$ cat config.mk
export PLATFORM = asap7
export DESIGN_NAME = treeval_cmd_issuer
export DESIGN_NICKNAME = d
export VERILOG_FILES = /design/src/rtl/treeval_cmd_issuer.sv
export SDC_FILE = /design/constraint.sdc
export NUM_CORES = 1
export LEC_CHECK = 0
export BUFFER_PORTS_ARGS = -buffer_cell BUFx2_ASAP7_75t_R
export CAP_MARGIN = 0
export CORE_ASPECT_RATIO = 0.8
export CORE_MARGIN = 1.2
export CORE_UTILIZATION = 40
export CORNER = WC
export CTS_CLUSTER_DIAMETER = 40
export DETAILED_ROUTE_END_ITERATION = 8
export GPL_TIMING_DRIVEN = 1
export PLACE_DENSITY_LB_ADDON = 0.12
export SYNTH_ARGS = -nofsm -noshare
export SYNTH_HDL_FRONTEND = slang
export SYNTH_SLANG_ARGS = --single-unit
$ cat constraint.sdc
# times in ps, capacitances in fF
create_clock -name clk -period 650 [get_ports clk]
set_input_delay 130 -clock clk [delete_from_list [all_inputs] [get_ports clk]]
set_output_delay 130 -clock clk [all_outputs]
set_load 5 [all_outputs]
$ cat src/rtl/treeval_cmd_issuer.sv
`default_nettype none
// ============================================================================
// Module   : treeval_cmd_issuer
// Purpose  : Host-side initiator for the treeval 64-bit command-message link.
//            Walks a node table, serializes it into SET_CONFIG, SET_NODE and
//            RUN messages over a rdy/ack handshake, then waits for the
//            controller's result message (with a timeout), acknowledges it
//            and presents the chosen action and expected reward.
// Ports    : clk, rst          - clock, asynchronous active-high reset
//            start, num_nodes  - sequence request and node count
//            node_rd_*         - node-table read port (1-cycle latency)
//            node_par/rew/act/wgt - node fields returned by the table
//            cmd_msg/rdy/ack   - outbound command message handshake
//            res_msg/rdy/ack   - inbound result message handshake
//            busy, done, err   - sequence status
//            result_act/rew    - captured result
// Revision : 1.0 - initial release
// ============================================================================
module treeval_cmd_issuer #(
    parameter int W_MSG    = 64,
    parameter int W_ADDR   = 10,
    parameter int W_REWARD = 10,
    parameter int W_ACTION = 3,
    parameter int TIMEOUT  = 4096
) (
    input  logic                clk,
    input  logic                rst,
    input  logic                start,
    input  logic [W_ADDR-1:0]   num_nodes,
    output logic                node_rd_en,
    output logic [W_ADDR-1:0]   node_rd_addr,
    input  logic [W_ADDR-1:0]   node_par,
    input  logic [W_REWARD-1:0] node_rew,
    input  logic [W_ACTION-1:0] node_act,
    input  logic [W_REWARD-1:0] node_wgt,
    output logic [W_MSG-1:0]    cmd_msg,
    output logic                cmd_rdy,
    input  logic                cmd_ack,
    input  logic [W_MSG-1:0]    res_msg,
    input  logic                res_rdy,
    output logic                res_ack,
    output logic                busy,
    output logic                done,
    output logic                err,
    output logic [W_ACTION-1:0] result_act,
    output logic [W_REWARD-1:0] result_rew
);

    localparam int c_TW = (TIMEOUT > 1) ? $clog2(TIMEOUT) : 1;

    localparam logic [2:0] c_IDLE       = 3'd0;
    localparam logic [2:0] c_SEND_CFG   = 3'd1;
    localparam logic [2:0] c_FETCH      = 3'd2;
    localparam logic [2:0] c_LATCH      = 3'd3;
    localparam logic [2:0] c_SEND_FIELD = 3'd4;
    localparam logic [2:0] c_SEND_RUN   = 3'd5;
    localparam logic [2:0] c_WAIT_RES   = 3'd6;
    localparam logic [2:0] c_DONE       = 3'd7;

    localparam logic [1:0] c_CMD_RUN  = 2'd0;
    localparam logic [1:0] c_CMD_NODE = 2'd1;
    localparam logic [1:0] c_CMD_CFG  = 2'd2;

    logic [2:0]          r_state;
    logic [2:0]          w_state_nxt;
    logic [W_ADDR-1:0]   r_num;
    logic [W_ADDR-1:0]   r_idx;
    logic [1:0]          r_fld;
    logic [W_ADDR-1:0]   r_par;
    logic [W_REWARD-1:0] r_rew;
    logic [W_ACTION-1:0] r_act;
    logic [W_REWARD-1:0] r_wgt;
    logic [W_MSG-1:0]    r_cmd_msg;
    logic                r_cmd_rdy;
    logic                r_res_ack;
    logic                r_err;
    logic [W_ACTION-1:0] r_res_act;
    logic [W_REWARD-1:0] r_res_rew;
    logic [c_TW-1:0]     r_tcnt;

    logic                w_send_st;
    logic                w_cmd_fire;
    logic                w_res_take;
    logic                w_tmo;
    logic                w_last;
    logic [W_REWARD-1:0] w_fval;
    logic [W_MSG-1:0]    w_msg;
    logic                w_unused_res;

    // Only the action and reward bits of the result message are meaningful.
    assign w_unused_res = ^res_msg[W_MSG-1:W_ACTION+W_REWARD];

    assign w_send_st  = (r_state == c_SEND_CFG) || (r_state == c_SEND_FIELD) ||
                        (r_state == c_SEND_RUN);
    assign w_cmd_fire = r_cmd_rdy & cmd_ack;
    // r_res_ack guard keeps a held res_rdy from being taken twice.
    assign w_res_take = (r_state == c_WAIT_RES) & res_rdy & ~r_res_ack;
    assign w_tmo      = (r_state == c_WAIT_RES) & ~res_rdy &
                        (r_tcnt == c_TW'(TIMEOUT - 1));
    // Last-node test avoids incrementing idx past num_nodes-1 (no wrap at 1023).
    assign w_last     = (r_idx == r_num - W_ADDR'(1));

    // ---------------------------------------------------------------- FSM
    always_ff @(posedge clk or posedge rst) begin
        if (rst) begin
            r_state <= c_IDLE;
        end else begin
            r_state <= w_state_nxt;
        end
    end

    always_comb begin
        w_state_nxt = r_state;
        case (r_state)
            c_IDLE:       if (start) w_state_nxt = c_SEND_CFG;
            c_SEND_CFG:   if (w_cmd_fire) w_state_nxt = (r_num != '0) ? c_FETCH : c_SEND_RUN;
            c_FETCH:      w_state_nxt = c_LATCH;
            c_LATCH:      w_state_nxt = c_SEND_FIELD;
            c_SEND_FIELD: if (w_cmd_fire && (r_fld == 2'd3))
                              w_state_nxt = w_last ? c_SEND_RUN : c_FETCH;
            c_SEND_RUN:   if (w_cmd_fire) w_state_nxt = c_WAIT_RES;
            c_WAIT_RES:   if (w_res_take || w_tmo) w_state_nxt = c_DONE;
            c_DONE:       w_state_nxt = c_IDLE;
            default:      w_state_nxt = c_IDLE;
        endcase
    end

    // ------------------------------------------------------ message build
    always_comb begin
        w_fval = '0;
        w_msg  = '0;
        case (r_fld)
            2'd0:    w_fval = W_REWARD'(r_par);
            2'd1:    w_fval = r_rew;
            2'd2:    w_fval = W_REWARD'(r_act);
            default: w_fval = r_wgt;
        endcase
        case (r_state)
            c_SEND_CFG: begin
                w_msg[W_MSG-1 -: 2]  = c_CMD_CFG;
                w_msg[W_ADDR-1:0]    = r_num;
            end
            c_SEND_FIELD: begin
                w_msg[W_MSG-1 -: 2]        = c_CMD_NODE;
                w_msg[W_MSG-3 -: W_ADDR]   = r_idx;
                w_msg[W_MSG-3-W_ADDR -: 2] = r_fld;
                w_msg[W_REWARD-1:0]        = w_fval;
            end
            default: w_msg[W_MSG-1 -: 2] = c_CMD_RUN;
        endcase
    end

    // ------------------------------------------------ sequencing datapath
    // A send state spends one cycle with cmd_rdy low loading the message,
    // then holds cmd_rdy high until acked; the same state re-arms for the
    // next field, so every message costs at least two cycles.
    always_ff @(posedge clk or posedge rst) begin
        if (rst) begin
            r_num     <= '0;
            r_idx     <= '0;
            r_fld     <= '0;
            r_par     <= '0;
            r_rew     <= '0;
            r_act     <= '0;
            r_wgt     <= '0;
            r_cmd_msg <= '0;
            r_cmd_rdy <= 1'b0;
        end else begin
            if ((r_state == c_IDLE) && start) begin
                r_num <= num_nodes;
                r_idx <= '0;
            end
            if (r_state == c_LATCH) begin
                r_par <= node_par;
                r_rew <= node_rew;
                r_act <= node_act;
                r_wgt <= node_wgt;
                r_fld <= 2'd0;
            end
            if (w_send_st && !r_cmd_rdy) begin
                r_cmd_rdy <= 1'b1;
                r_cmd_msg <= w_msg;
            end else if (w_cmd_fire) begin
                r_cmd_rdy <= 1'b0;
                if (r_state == c_SEND_FIELD) begin
                    r_fld <= r_fld + 2'd1;
                    if ((r_fld == 2'd3) && !w_last) r_idx <= r_idx + W_ADDR'(1);
                end
            end
        end
    end

    // ------------------------------------------------- result and timeout
    always_ff @(posedge clk or posedge rst) begin
        if (rst) begin
            r_res_ack <= 1'b0;
            r_res_act <= '0;
            r_res_rew <= '0;
            r_err     <= 1'b0;
            r_tcnt    <= '0;
        end else begin
            r_res_ack <= w_res_take;
            if (w_res_take) begin
                r_res_act <= res_msg[W_ACTION+W_REWARD-1:W_REWARD];
                r_res_rew <= res_msg[W_REWARD-1:0];
            end
            if ((r_state == c_IDLE) && start) r_err <= 1'b0;
            else if (w_tmo)                   r_err <= 1'b1;
            r_tcnt <= (r_state == c_WAIT_RES) ? r_tcnt + c_TW'(1) : '0;
        end
    end

    assign node_rd_en   = (r_state == c_FETCH);
    assign node_rd_addr = r_idx;
    assign cmd_msg      = r_cmd_msg;
    assign cmd_rdy      = r_cmd_rdy;
    assign res_ack      = r_res_ack;
    assign busy         = (r_state != c_IDLE);
    assign done         = (r_state == c_DONE);
    assign err          = r_err;
    assign result_act   = r_res_act;
    assign result_rew   = r_res_rew;

endmodule
`default_nettype wire

==> results.md <==
- Pwr Density: approximately 6700 nW/µm²
- Residual DRC: 0
- Total GRT Usage: 0.07846
- Fraction of layout cells with a size suffix above 1: 0.3694
- Initial DRC Count: 112
- Top delay family on crit path: simple AND/OR/NAND/NOR gates
- Vias: between 6000 and 7000
- Status: finished, final reports clean
- Filler instances: around 1200
- Final Hold Viols: 0
- Hold Path Class: in -> reg
- Die Width: 19.02 µm
- Cell taking the most area after synthesis: DFFASRHQNx1
- Routed Antenna Nets: 0
- PortBufs: approximately 110
- Post-CTS setup buffer count: 0
- Cells on worst reg2reg path: 7
- Top Ports: about 210
- End of the critical path: node_rd_addr[8]
- DR WL/cell: around 2.1 µm
- F_max: around 1.7 GHz
- Max incr delay on CP: 134 ps
- Top cells by count, synth: 110 x DFFASRHQNx1, 83 x BUFx2, 68 x INVx1
- Grt total ovfl: 0
- Core area: ~210 µm²
- Unrepaired setup endpoints after global routing: no
- Mapped Cells: 628
- Clock Path Buffers: 2
- Initial Util: 0.4127
- Post_cts resized: 0
- Nets: 938
- RR Startpoint: r_num[2]
- Fin util: 0.4771
- Hold buffer count at CTS: 0
- Vias per cell: ~6.7
- Pleak: approximately 980 nW
- DIE AREA: ~300 µm²
- Endpoints failing setup: 0
- Worst setup SP type: flop
- Worst path slowest cell: DFFASRHQNx1
- Setup Skew: ~8 ps
- Area after DPL: between 100 and 150 µm²
- Total wire length: 1938 µm
- Critical path depth in cells: 7
- DRT Pass-1 Iters: 3
- Clock root buffer: BUFx4
- Max cap viols: 0
- Chip height: 15.70 µm
- Hold_ws: 41.11 ps
- Max-slew violations: 0
- Top cells by area in the synthesized netlist: DFFASRHQNx1 47%, OA21x2 7.4%, BUFx2 6.8%
- Relative slew slack: 0.2435
- Post-Layout Inst Area: 102.2 µm²
- Final WS setup: 70.10 ps
- Largest net degree at the start of global routing: 62
- Worst setup path start: r_num[2]
- Worst-path clk slew: 46 ps
- Area Growth Syn to Fin: 15.59%
- FF/Latch Area: around 42 µm²
- Worst EP arrival: slightly below 700 ps
- Final TNS setup: 0 ps
- Dpl hpwl: roughly 1500 µm
- Tmin final: between 500 and 600 ps
- Max IR drop VDD: between 2000 and 3000 µV
- First-pass GRT wire length: ~3000 µm
- CP Max Fanout: 11
- Top FF cell, synth: DFFASRHQNx1
- Bufs and invs on worst path: 1
- Post-Place Worst Slack: 82.02 ps
- CTS tree: done
- Antenna cells: 0
- Num CTS Buffers: 9
- Seq/Total Area, Yosys: 0.4718
- Synth Area per Inst: ~0.14 µm²
- FP Rows: 48
- Yosys top cell area share: 0.4718
- Sinks on Clock Net: 110
- Post-Syn Area: around 88 µm²
- Crit path kind: reg -> reg
- RR Endpoint: node_rd_addr[8]
- Clock H-tree levels: 3
- Post-synthesis register bit count: 110
- Most common cell in the netlist: DFFASRHQNx1
- Period utilisation layout: 0.8921
- CP required: between 700 and 800 ps
- Ys Warns: 1
- Skew-Pair Late Insertion Delay: slightly below 100 ps
- Worst R2R Setup Slack: around 70 ps
- Vias in the first global route: 5800
- Ys async rst share: 1.000
- CP endpoint kind: flop
- Placer Congestion: 0.5321
- Number of unique standard cell types used by synthesis: 39
- Crit-path cells: AND4x1 > BUFx2 > NAND3x1 > AO22x1 > OR5x1 > OA211x2 > AO21x2
- Worst slew pin tran: approximately 240 ps
- Multi-input logic area: around 37 µm²
==> stage by stage <==
stage	cells	power (mW)
6_report	927	0.6830
3_3_place_gp	911	0.5977
3_5_place_dp	911	0.6010
4_1_cts	927	0.6865
2_1_floorplan	776	0.5505
5_1_grt	927	0.7107
==> report_power, final <==
group | switching (mW) | internal [mW] | total (mW)
logic | 0.180 | 0.160 | 0.341
clock network | 0.0510 | 0.0353 | 0.0863
registers | 0.0446 | 0.211 | 0.255
total | 0.276 | 0.406 | 0.683
==> state kept, by name, indices dropped and copies added (netlist names) <==
signal,cells
r_par,10
err,1
cmd_rdy,1
result_rew,10
cmd_msg,24
result_act,3
r_wgt,10
r_tcnt,12
r_fld,2
res_ack,1
r_num,10
node_rd_addr,10
r_state,3
r_act,3
r_rew,10
==> placed cells by master (no fill, tap or decap), drive strengths merged, types with 4 or more instances in the layout <==
cell,Yosys,routed
OR2,32,32
INV,69,73
OA21,64,64
AND3,31,31
TIEHI,1,110
XOR2,7,7
OR3,19,19
AND4,4,4
XNOR2,13,13
AOI21,14,14
BUF,87,138
NOR2,13,13
NAND2,54,54
AND2,17,17
OAI21,7,7
OA211,24,24
DFFASRHQN,110,110
AO32,14,14
AND5,5,5
AO21,23,23
TIELO,1,40
==> layer usage <==
metal,up-vias,global-route usage,share of wire,wire (µm)
M1,2280,-,-,-
M2,3460,0.1826,0.41,794
M3,342,0.1467,0.45,869
M4,87,0.03299,0.098,189
M5,0,0.02399,0.043,84
M6,0,0,0,0
M7,-,0,0,0
==> logic make-up (layout without fill, tap and decap cells) <==
group,Yosys count,in the layout,synth area share
simple gates,186,186,0.1930
buf+inv,156,211,0.1089
compound gates,154,154,0.1887
flops,110,110,0.4718
xor+xnor,20,20,0.03662
other cells,2,150,0.0009898
==> how the worst min path moves through the flow <==
stage | depth (start not counted) | startpoint | to
global route | 2 | cmd_ack | cmd_rdy
floorplan | 1 | cmd_msg[0] | cmd_msg[0]
global placement | 1 | cmd_msg[6] | cmd_msg[6]
CTS | 2 | cmd_ack | cmd_rdy
detailed placement | 1 | cmd_msg[8] | cmd_msg[8]
finish | 2 | cmd_ack | cmd_rdy
==> worst register-to-register path: cells and delay by family (launching register included) <==
| kind | cells | stage delay (ps) |
|---|---|---|
| and+or+nand+nor | 3 | 220 |
| buffers and inverters | 1 | 55 |
| AOI/OAI and AO/OA | 3 | 168 |
| DFF | 1 | 134 |
==> area by class of cell <==
class,instances,share of cell area
Clock buffer,12,0.01441
Tap cell,96,0.02740
Timing Repair Buffer,126,0.09034
Inverter,69,0.03026
Sequential cell,110,0.4082
Clock inverter,4,0.003282
Tie cell,150,0.06422
Multi-Input combinational cell,360,0.3619
Note: power is estimated with default switching activity, not from simulation.
